$ cat src/rtl/ledstrip_frame_sequencer.sv
`default_nettype none
// ============================================================================
// Module   : ledstrip_frame_sequencer
// Brief    : Walks every character glyph LED by LED and streams GRB words to
//            the ws2812b driver, latching on the final pixel of each frame.
// Revision : 1.0 - initial release
// ============================================================================
module ledstrip_frame_sequencer #(
    parameter int NUM_CHARS      = 4,
    parameter int CHAR_LEDS      = 35,
    parameter int REFRESH_CYCLES = 131072
) (
    input  logic                 clk,
    input  logic                 rst_n,
    input  logic                 refresh_en,
    input  logic                 frame_req,
    input  logic                 blank,
    output logic [2:0]           char_sel,
    input  logic [CHAR_LEDS-1:0] glyph,
    input  logic [23:0]          color,
    output logic [23:0]          px_data,
    output logic                 px_valid,
    output logic                 px_latch,
    input  logic                 px_ready,
    output logic                 busy,
    output logic                 frame_done
);

    localparam int                   c_tmr_w    = (REFRESH_CYCLES > 2) ? $clog2(REFRESH_CYCLES) : 1;
    localparam logic [c_tmr_w-1:0]   c_tmr_last = c_tmr_w'(REFRESH_CYCLES - 1);
    localparam logic [c_tmr_w-1:0]   c_tmr_one  = c_tmr_w'(1);
    localparam logic [8:0]           c_total    = 9'(NUM_CHARS * CHAR_LEDS);
    localparam logic [8:0]           c_last_led = 9'(NUM_CHARS * CHAR_LEDS - 1);
    localparam logic [5:0]           c_bit_last = 6'(CHAR_LEDS - 1);
    localparam logic [CHAR_LEDS-1:0] c_glyph_one = CHAR_LEDS'(1);

    localparam logic [2:0] c_st_idle        = 3'd0;
    localparam logic [2:0] c_st_fetch       = 3'd1;
    localparam logic [2:0] c_st_load        = 3'd2;
    localparam logic [2:0] c_st_wait_ready  = 3'd3;
    localparam logic [2:0] c_st_wait_accept = 3'd4;

    logic [2:0]         r_state;
    logic [c_tmr_w-1:0] r_timer;
    logic               r_pending;
    logic [8:0]         r_led_idx;
    logic [5:0]         r_bit_idx;
    logic [2:0]         r_char_sel;
    logic [23:0]        r_px_data;
    logic               r_px_valid;
    logic               r_px_latch;
    logic               r_busy;
    logic               r_frame_done;

    logic w_tick;
    logic w_trigger;
    logic w_glyph_bit;

    assign w_tick      = refresh_en && (r_timer == c_tmr_last);
    assign w_trigger   = w_tick || frame_req;
    assign w_glyph_bit = |(glyph & (c_glyph_one << r_bit_idx));

    assign char_sel   = r_char_sel;
    assign px_data    = r_px_data;
    assign px_valid   = r_px_valid;
    assign px_latch   = r_px_latch;
    assign busy       = r_busy;
    assign frame_done = r_frame_done;

    // Free-running refresh timer; the tick is only honoured when enabled.
    always_ff @(posedge clk or negedge rst_n) begin
        if (!rst_n) begin
            r_timer <= '0;
        end else if (r_timer == c_tmr_last) begin
            r_timer <= '0;
        end else begin
            r_timer <= r_timer + c_tmr_one;
        end
    end

    always_ff @(posedge clk or negedge rst_n) begin
        if (!rst_n) begin
            r_state      <= c_st_idle;
            r_pending    <= 1'b0;
            r_led_idx    <= 9'd0;
            r_bit_idx    <= 6'd0;
            r_char_sel   <= 3'd0;
            r_px_data    <= 24'd0;
            r_px_valid   <= 1'b0;
            r_px_latch   <= 1'b0;
            r_busy       <= 1'b0;
            r_frame_done <= 1'b0;
        end else begin
            r_frame_done <= 1'b0;
            // Triggers during a frame (including its final cycle) collapse into one.
            if (w_trigger && r_busy) begin
                r_pending <= 1'b1;
            end
            case (r_state)
                c_st_idle: begin
                    if (w_trigger || r_pending) begin
                        r_pending  <= 1'b0;
                        r_char_sel <= 3'd0;
                        r_led_idx  <= 9'd0;
                        r_bit_idx  <= 6'd0;
                        r_busy     <= 1'b1;
                        r_state    <= c_st_fetch;
                    end
                end
                c_st_fetch: begin
                    r_state <= c_st_load;
                end
                c_st_load: begin
                    r_px_data  <= (blank || !w_glyph_bit) ? 24'd0 : color;
                    r_px_latch <= (r_led_idx == c_last_led);
                    r_state    <= c_st_wait_ready;
                end
                c_st_wait_ready: begin
                    if (px_ready) begin
                        r_px_valid <= 1'b1;
                        r_led_idx  <= r_led_idx + 9'd1;
                        if (r_bit_idx == c_bit_last) begin
                            r_bit_idx  <= 6'd0;
                            r_char_sel <= r_char_sel + 3'd1;
                        end else begin
                            r_bit_idx <= r_bit_idx + 6'd1;
                        end
                        r_state <= c_st_wait_accept;
                    end
                end
                c_st_wait_accept: begin
                    // Driver drops ready once it has taken the word.
                    if (!px_ready) begin
                        r_px_valid <= 1'b0;
                        r_px_latch <= 1'b0;
                        if (r_led_idx == c_total) begin
                            r_frame_done <= 1'b1;
                            r_busy       <= 1'b0;
                            r_state      <= c_st_idle;
                        end else if (r_bit_idx == 6'd0) begin
                            r_state <= c_st_fetch;
                        end else begin
                            r_state <= c_st_load;
                        end
                    end
                end
                default: begin
                    r_state <= c_st_idle;
                end
            endcase
        end
    end

endmodule
`default_nettype wire
$ cat config.mk
export PLATFORM = ihp-sg13g2
export DESIGN_NAME = ledstrip_frame_sequencer
export DESIGN_NICKNAME = d
export VERILOG_FILES = /design/src/rtl/ledstrip_frame_sequencer.sv
export SDC_FILE = /design/constraint.sdc
export NUM_CORES = 1
export LEC_CHECK = 0
export ABC_AREA = 1
export BUFFER_PORTS_ARGS = -buffer_cell sg13g2_buf_2
export CORE_ASPECT_RATIO = 0.6
export CORE_MARGIN = 20
export CORE_UTILIZATION = 58
export CTS_CLUSTER_SIZE = 5
export DETAILED_ROUTE_END_ITERATION = 6
export HOLD_SLACK_MARGIN = 0.08
export PLACE_DENSITY = 0.88
export SLEW_MARGIN = 20
export SYNTH_ARGS = -nofsm -noshare
export SYNTH_HDL_FRONTEND = slang
export SYNTH_SLANG_ARGS = --single-unit
$ cat constraint.sdc
create_clock -name clk -period 3.4 [get_ports clk]
set_input_delay 0.34 -clock clk [delete_from_list [all_inputs] [get_ports clk]]
set_output_delay 0.34 -clock clk [all_outputs]
set_load 0.005 [all_outputs]
==> flow_summary.ini, run 1 <==
[drt]
metal3_length_mm = 5.52
ant_nets = 0
wire_per_inst_um = 24.5
vias = 3252
drc = 0
totalWireLength_mm = 13.6
maxUsedRoutingLayer = Metal4
drtIter0Drc = 217
metal2_length_mm = 7.69
route.metal4.wl_um = 410
drt_first_pass_iters = 4
viasPerCell = 5.86

[sta]
timing.final.crit_share_pct = 72.1
layout_setup_ws_ns = 0.949
clock.fmax_mhz = 408
fin_crit_ns = 2.45
setup_violations = 0
tightest_slew_ns = 0.499
rsz0062_at_grt = false
holdWs_ns = 0.180
drv_fanout = 1
max_slew_margin_pct = 80.1
tns_ns = 0
hold_violations = 0
fin_skew_ns = 0.00322
maxSlewViolCount = 0

[global_routing]
track_usage_pct = 9.00
grt_pass1_vias = 3347
grt_pass1_wl_mm = 21.4
grt.overflow.total = 0
grt_start_max_net_pins = 17
antenna_found_initial = 0

[setup_path]
worstSetupStartpointType = flip-flop
crit_path_cell_trace = nand3_1, nor3_2, nand4_1, nor3_2, nand4_1, nor3_2, nand4_1, nand3_1, nand2_2, buf_1, o21ai_1
cpPeakStageDelay_ns = 0.27
critPathKind = flip-flop to flip-flop
critical_path_arrival_ns = 2.65
crit_path_end_kind = flip-flop
required_ns = 3.60
crit_slowest_cell = nand4_1
cp_max_fo = 8

[clock_network]
path_clk_slew_ns = 0.03
numCtsBuffers = 17
htreeDepth = 4
insertion_delay_ns = 0.33
postCtsSetupBuffers = 0
clock_sinks = 67
cts_root_buf = buf_4
cts_resized = 0
holdBufCountCts = 0
clockBufferDepth = 2
tritoncts = done

[synth]
avgSynthCellArea_sq_um = 15.0
synthTopCellsByArea = dfrbpq_1, o21ai_1, nand3_1
synth_top_area_share_pct = 53.1
synth_area_leader_cell = dfrbpq_1
synth_fp_nets = 478
synthDistinctLibCells = 24
ys_seq_area_share_pct = 53.1
syn_inst = 413
yosys_warnings = 1
syn_area_sq_um = 6190
ys_ff_latch = 67

[floorplan]
tap_cells = 0
ios = 96
initial_utilization_pct = 61.5
core_area_sq_um = 10100
dieHeight_um = 120
dieArea_sq_um = 20800
die_x_um = 173
rows = 20

[placement]
portBuffers = 95
place_worst_setup_slack_ns = 1.14
place_hpwl_mm = 10.6
placed_area_sq_um = 7160
gp_congestion = 0.517
dp.cells = 525

[power]
switching_power_uw = 599
peakVddDrop_mv = 3.45
p_int_mw = 1.81
p_clk_share_pct = 24.4
p_leak_nw = 207
power.density_nw_per_um2 = 317
combPwrFrac_pct = 21.0
sequentialPowerShare_pct = 54.6
totalPowerFinal_mw = 2.41
switching_share_pct = 24.8

[final_layout]
final_nets = 609
fin_cells = 555
areaGrowthSynthToFinish_pct = 23.2
final_common_cell = buf_2
diodes = 0
fin_area_sq_um = 7620
most-common-layout-cells = buf_2, inv_1, dfrbpq_1, nand2_1, o21ai_1
postLayoutCoreUtil_pct = 75.8
drive_gt1_share_pct = 20.9

[outcome]
outcome = finished with violations
violations = fanout limit

[job]
maxCapViolations = 0

[worst_hold_path]
min_path_type = input port to flip-flop
[critical path: cells and delay by family (launching register included)]
kind,cells,cell delay (ns)
AND/OR/NAND/NOR,9,1.82
AO/OA/AOI/OAI,1,0.12
buffers and inverters,1,0.17
flip-flops,1,0.21
[cell families (layout without fill, tap and decap cells)]
group | Yosys count | count (layout) | synth area share (%)
AND/OR/NAND/NOR | 183 | 183 | 25.5
buffers and inverters | 81 | 223 | 7.72
flip-flops | 67 | 67 | 53.1
AO/OA/AOI/OAI | 66 | 66 | 10.0
XOR/XNOR | 16 | 16 | 3.75
[final timing paths]
path                                      startpoint                       end  slack (ns)  cells past startpoint
worst max-delay path            r_timer[0]$_DFF_PN0_  r_led_idx[5]$_DFFE_PN0P_        0.95                     11
worst max register to register  r_timer[0]$_DFF_PN0_  r_led_idx[5]$_DFFE_PN0P_        0.95                     11
min in group asynchronous                      rst_n   px_data[18]$_DFFE_PN0P_        0.20                      1
worst min-delay path                       color[18]   px_data[18]$_DFFE_PN0P_        0.18                      3
worst min register to register  r_timer[8]$_DFF_PN0_      r_timer[8]$_DFF_PN0_        0.28                      1
max in group asynchronous                      rst_n   char_sel[0]$_DFFE_PN0P_        2.23                      5
[metal layers]
| metal | track usage, % | vias to the layer above |
|---|---|---|
| Metal5 | 0 | - |
| Metal4 | 0.136 | 0 |
| Metal3 | 13.4 | 94 |
| Metal2 | 24.0 | 1471 |
| Metal1 | - | 1687 |
[final cells by class]
type                            instances  area, sq um
Timing Repair Buffer                  124         1070
Inverter                               69          376
Clock buffer                           17          392
Multi-Input combinational cell        265         2430
Fill cell                             412         2430
Sequential cell                        67         3280
Clock inverter                         13         70.8
[sequential cells by signal, indices dropped and copies added (netlist names)]
| register | flops |
|---|---|
| px_latch | 1 |
| px_data | 24 |
| px_valid | 1 |
| r_state | 3 |
| r_led_idx | 9 |
| r_bit_idx | 6 |
| r_pending | 1 |
| frame_done | 1 |
| char_sel | 3 |
| r_timer | 17 |
| busy | 1 |
[power by group through the flow]
stage	clock (mW)	sequential [mW]	combinational, mW
finish	0.587	1.32	0.507
detailed placement	0	1.33	0.498
floorplan	0	1.32	0.291
global route	0.628	1.33	0.562
global placement	0	1.32	0.477
CTS	0.595	1.32	0.502
[Yosys cell counts]
library cell	instances
inv_1	69
dfrbpq_1	67
nand2_1	59
o21ai_1	51
nand3_1	49
nor2_1	26
nand4_1	17
buf_1	10
xnor2_1	10
a21oi_1	9
nor3_1	9
nor2b_1	7
nand2b_1	6
xor2_1	6
a22oi_1	3
nor3_2	3
nor4_1	3
a221oi_1	2
buf_4	2
a21o_1	1
and2_1	1
and4_1	1
nand2_2	1
nand3b_1	1
(Power assumes the default switching activity.)
==> run 2: changes to the inputs <==
--- a/config.mk
+++ b/config.mk
@@ -9,11 +9,11 @@
 export BUFFER_PORTS_ARGS = -buffer_cell sg13g2_buf_2
 export CORE_ASPECT_RATIO = 0.6
 export CORE_MARGIN = 20
-export CORE_UTILIZATION = 58
+export CORE_UTILIZATION = 54
 export CTS_CLUSTER_SIZE = 5
 export DETAILED_ROUTE_END_ITERATION = 6
 export HOLD_SLACK_MARGIN = 0.08
-export PLACE_DENSITY = 0.88
+export PLACE_DENSITY = 0.82
 export SLEW_MARGIN = 20
 export SYNTH_ARGS = -nofsm -noshare
 export SYNTH_HDL_FRONTEND = slang
==> constraint.sdc (replaced) <==
create_clock -name clk -period 2.3 [get_ports clk]
set_input_delay 0.23 -clock clk [delete_from_list [all_inputs] [get_ports clk]]
set_output_delay 0.23 -clock clk [all_outputs]
set_load 0.005 [all_outputs]
==> flow_summary.ini, run 2 (synthesis results as in run 1) <==
[power]
combPwrFrac_pct = 23.0
switching_share_pct = 25.4
peakVddDrop_mv = 4.80
p_int_mw = 2.75
p_clk_share_pct = 24.0
p_leak_nw = 235
sequentialPowerShare_pct = 53.0
switching_power_uw = 937
power.density_nw_per_um2 = 451

[sta]
holdWs_ns = 0.0994
max_slew_margin_pct = 80.1
layout_setup_ws_ns = 0.0237
maxSlewViolCount = 0
fin_skew_ns = 0.00591
timing.final.crit_share_pct = 99.0
fin_crit_ns = 2.28
hold_violations = 0
clock.fmax_mhz = 439
tightest_slew_ns = 0.498
drv_fanout = 1
setup_violations = 0

[global_routing]
grt.overflow.total = 0
antenna_found_initial = 0
track_usage_pct = 8.88
grt_pass1_wl_mm = 22.3
grt_pass1_vias = 3517
grt_start_max_net_pins = 17

[final_layout]
drive_gt1_share_pct = 21.3
final_common_cell = buf_2
fin_area_sq_um = 8180
fin_cells = 597
areaGrowthSynthToFinish_pct = 32.2
most-common-layout-cells = buf_2, inv_1, dfrbpq_1, nand2_1, o21ai_1
largest_reg_flops = 24
multi_input_area_sq_um = 2430
seqCellArea_sq_um = 3280
diodes = 0
final_nets = 651
fillers = 460

[outcome]
outcome = finished with violations
violations = fanout limit

[setup_path]
worstSetupStartpointType = flip-flop
required_ns = 2.50
critPathKind = flip-flop to flip-flop
path_depth = 12
cpPeakStageDelay_ns = 0.26
cpLargestDelayFamily = simple AND/OR/NAND/NOR gates
critical_path_arrival_ns = 2.47
rr_worst_depth = 12
cp_max_fo = 7
crit_path_end_kind = flip-flop
crit_path_cell_trace = nand3_1, nor3_2, nand4_1, buf_2, nor3_2, nand4_1, nor3_2, nand4_1, nand3_1, nand2_2, buf_2, o21ai_1
path_buf_inv = 2
crit_slowest_cell = nand4_1

[drt]
drc = 0
ant_nets = 0
drtIter0Drc = 170
drt_first_pass_iters = 4
totalWireLength_mm = 14.8
vias = 3481
wire_per_inst_um = 24.8
viasPerCell = 5.83

[floorplan]
rows = 21
dieHeight_um = 123
core_area_sq_um = 10900
ios = 96
initial_utilization_pct = 56.6
tap_cells = 0
dieArea_sq_um = 21900
die_x_um = 178

[placement]
portBuffers = 95
gp_congestion = 0.530
dp.cells = 529
place_worst_setup_slack_ns = 0.0296
placed_area_sq_um = 7220
place_hpwl_mm = 10.8

[clock_network]
htreeDepth = 4
clock_sinks = 67
clockBufferDepth = 2
tritoncts = done
insertion_delay_ns = 0.33
path_clk_slew_ns = 0.03
numCtsBuffers = 17
cts_root_buf = buf_4

[worst_hold_path]
hold_path_depth = 3
min_path_type = input port to flip-flop

[job]
maxCapViolations = 0
[run 2: area by class of cell]
cell class	instances	share of cell area [%]
sequential	67	40.1
multi-input combinational	265	29.7
timing repair buffer	166	19.9
clock buffer	17	4.79
inverter	69	4.59
clock inverter	13	0.865
[run 2: final timing paths]
kind / start / to / slack (ns)
max in group asynchronous: rst_n / r_timer[12]$_DFF_PN0_ / 1.49
worst min register to register: r_timer[7]$_DFF_PN0_ / r_timer[7]$_DFF_PN0_ / 0.28
worst min-delay path: color[1] / px_data[1]$_DFFE_PN0P_ / 0.1
worst max register to register: r_timer[0]$_DFF_PN0_ / r_bit_idx[4]$_DFFE_PN0P_ / 0.02
worst max-delay path: r_timer[0]$_DFF_PN0_ / r_bit_idx[4]$_DFFE_PN0P_ / 0.02
min in group asynchronous: rst_n / px_data[11]$_DFFE_PN0P_ / 0.13
[run 2: routing by layer]
metal	GRT usage, %	vias up	wire [um]
Metal1	-	1773	-
Metal2	21.7	1617	8040
Metal3	14.2	89	6210
Metal4	0.366	2	536
Metal5	0	-	18
[run 2: worst min-delay path, stage by stage]
cell	delay [ns]
buf_2	0.06
nand3_1	0.05
o21ai_1	0.05
[run 2: what timing repair did]
action,4_1_cts,5_1_grt
hold buffers,19,3
setup buffers,0,16
resized for setup,0,4
endpoints found under the setup margin,0,21
hold endpoints to repair,19,3
[run 2: stage by stage]
step	total power [mW]	TNS [ns]	util (%)
after floorplan	2.38	0	-
after global placement	2.69	0	66.1
after detailed placement	2.73	0	66.1
after CTS	3.63	0	73.1
after global routing	3.83	-0.649	74.8
final	3.69	0	74.8
[run 2: power groups by stage]
| stage | logic, mW | registers, mW | clock network, mW |
|---|---|---|---|
| floorplan | 0.430 | 1.95 | 0 |
| global placement | 0.737 | 1.96 | 0 |
| detailed placement | 0.767 | 1.96 | 0 |
| CTS | 0.792 | 1.95 | 0.884 |
| global route | 0.928 | 1.97 | 0.938 |
| finish | 0.846 | 1.96 | 0.886 |
==> run 3: changes to the inputs <==
--- a/config.mk
+++ b/config.mk
@@ -7,13 +7,15 @@
 export LEC_CHECK = 0
 export ABC_AREA = 1
 export BUFFER_PORTS_ARGS = -buffer_cell sg13g2_buf_2
+export CELL_PAD_IN_SITES_DETAIL_PLACEMENT = 0
+export CELL_PAD_IN_SITES_GLOBAL_PLACEMENT = 1
 export CORE_ASPECT_RATIO = 0.6
 export CORE_MARGIN = 20
-export CORE_UTILIZATION = 54
+export CORE_UTILIZATION = 41
 export CTS_CLUSTER_SIZE = 5
 export DETAILED_ROUTE_END_ITERATION = 6
 export HOLD_SLACK_MARGIN = 0.08
-export PLACE_DENSITY = 0.82
+export PLACE_DENSITY_LB_ADDON = 0.1
 export SLEW_MARGIN = 20
 export SYNTH_ARGS = -nofsm -noshare
 export SYNTH_HDL_FRONTEND = slang
==> flow_summary.ini, run 3 (synthesis results as in run 1) <==
[setup_path]
r2r-start = r_timer[0]$_DFF_PN0_
critical_path_arrival_ns = 2.25
critPathKind = flip-flop to flip-flop
required_ns = 2.46
crit_slowest_cell = dfrbpq_1
crit_path_cell_trace = nand3_1, nor3_2, nand4_1, buf_2, nor3_2, nand4_1, buf_2, nor3_2, nand4_1, nand3_1, nand2_2, buf_1, o21ai_1
rr_worst_depth = 13
r2r_end = r_led_idx[8]$_DFFE_PN0P_
r2r_slack_ns = 0.21
cp_max_fo = 8
worstSetupStartpointType = flip-flop
cpPeakStageDelay_ns = 0.22
crit_path_end_kind = flip-flop

[sta]
fin_skew_ns = 0.0105
fin_crit_ns = 2.09
timing.final.crit_share_pct = 90.9
maxSlewViolCount = 0
max_slew_margin_pct = 86.4
hold_violations = 0
clock.fmax_mhz = 478
drv_fanout = 1
setup_violations = 0
tightest_slew_ns = 0.341

[placement]
dp.cells = 533
place_hpwl_mm = 10.9
gp_congestion = 0.522
portBuffers = 95

[clock_network]
clockBufferDepth = 2
htreeDepth = 4
path_clk_slew_ns = 0.03
tritoncts = done
numCtsBuffers = 17
insertion_delay_ns = 0.30
clock_sinks = 67
cts_root_buf = buf_8
cts_resized = 0

[drt]
viasPerCell = 5.42
wire_per_inst_um = 23.6
vias = 3099
drt_first_pass_iters = 4
totalWireLength_mm = 13.5
ant_nets = 0
drtIter0Drc = 99
drc = 0

[outcome]
outcome = finished with violations
violations = fanout limit

[floorplan]
dieHeight_um = 135
initial_utilization_pct = 43.0
rows = 24
core_area_sq_um = 14400
ios = 96
dieArea_sq_um = 26800
die_x_um = 199
tap_cells = 0

[global_routing]
grt_pass1_wl_mm = 21.0
grt_pass1_vias = 3394
grt.overflow.total = 0
track_usage_pct = 7.00
antenna_found_initial = 0
grt_start_max_net_pins = 17

[final_layout]
most-common-layout-cells = buf_2, inv_1, dfrbpq_1, nand2_1, o21ai_1
drive_gt1_share_pct = 21.0
largest_reg_flops = 24
fin_cells = 572
fillers = 805
final_common_cell = buf_2
final_nets = 626
diodes = 0
areaGrowthSynthToFinish_pct = 31.2

[job]
maxCapViolations = 0

[worst_hold_path]
hold_path_depth = 3
hp-start = color[21]
min_path_type = input port to flip-flop
hold_end = px_data[21]$_DFFE_PN0P_

[power]
p_leak_nw = 440
peakVddDrop_mv = 9.26
totalPowerFinal_mw = 4.19
power.density_nw_per_um2 = 516
[run 3: worst max-delay path by stage]
stage                               from                  endpoint  slack (ns)  depth (start not counted)
detailed placement  r_timer[0]$_DFF_PN0_  r_led_idx[3]$_DFFE_PN0P_        0.06                         11
CTS                 r_timer[0]$_DFF_PN0_  r_led_idx[8]$_DFFE_PN0P_        0.05                         11
finish              r_timer[0]$_DFF_PN0_  r_led_idx[8]$_DFFE_PN0P_        0.21                         13
global route        r_timer[0]$_DFF_PN0_  r_led_idx[8]$_DFFE_PN0P_       -0.03                         13
floorplan           r_timer[0]$_DFF_PN0_  r_bit_idx[4]$_DFFE_PN0P_        0.41                         11
global placement    r_timer[0]$_DFF_PN0_  r_bit_idx[0]$_DFFE_PN0P_        0.21                         11
[run 3: power breakdown]
group          total, mW  internal (mW)  switching [mW]
sequential          1.94           1.86          0.0750
clock               1.49           1.06           0.429
combinational      0.765          0.296           0.469
total               4.19           3.22           0.973
[run 3: timing repair]
item / CTS / global route
endpoints found under the hold margin: 0 / 1
hold buffers: 0 / 1
setup buffers: 0 / 8
endpoints found under the setup margin: 0 / 17
[run 3: worst max-delay path, delay by kind of cell, from the launching register on]
kind | cells | cell delay (ns)
DFF | 1 | 0.22
AOI/OAI and AO/OA | 1 | 0.12
buffers and inverters | 3 | 0.40
and+or+nand+nor | 9 | 1.23
[run 3: area by class of cell]
type | instances | area (sq um) | share of cell area, %
inverters | 69 | 376 | 4.63
flip-flops and latches | 67 | 3280 | 40.4
clock buffers | 17 | 749 | 9.23
repair buffers | 141 | 1210 | 14.9
multi-input cells | 265 | 2430 | 29.9
clock inverters | 13 | 70.8 | 0.872
[run 3: routing by layer]
metal	wire length, um	vias up	GRT usage [%]
Metal4	176	0	0
Metal3	6500	25	12.5
Metal5	0	-	0
Metal1	-	1723	-
Metal2	6840	1351	15.9
[run 3: per-stage QoR]
stage / hold slack [ns] / setup slack [ns] / util [%] / instance area [sq um] / setup TNS [ns]
3_5_place_dp: 0.272 / 0.0614 / 50.2 / 7220 / 0
6_report: 0.103 / 0.209 / 56.5 / 8120 / 0
2_1_floorplan: 0.256 / 0.405 / - / 6190 / 0
3_3_place_gp: 0.272 / 0.210 / 50.2 / 7220 / 0
4_1_cts: 0.0839 / 0.0459 / 55.9 / 8040 / 0
5_1_grt: 0.0829 / -0.0288 / 56.5 / 8120 / -0.0519
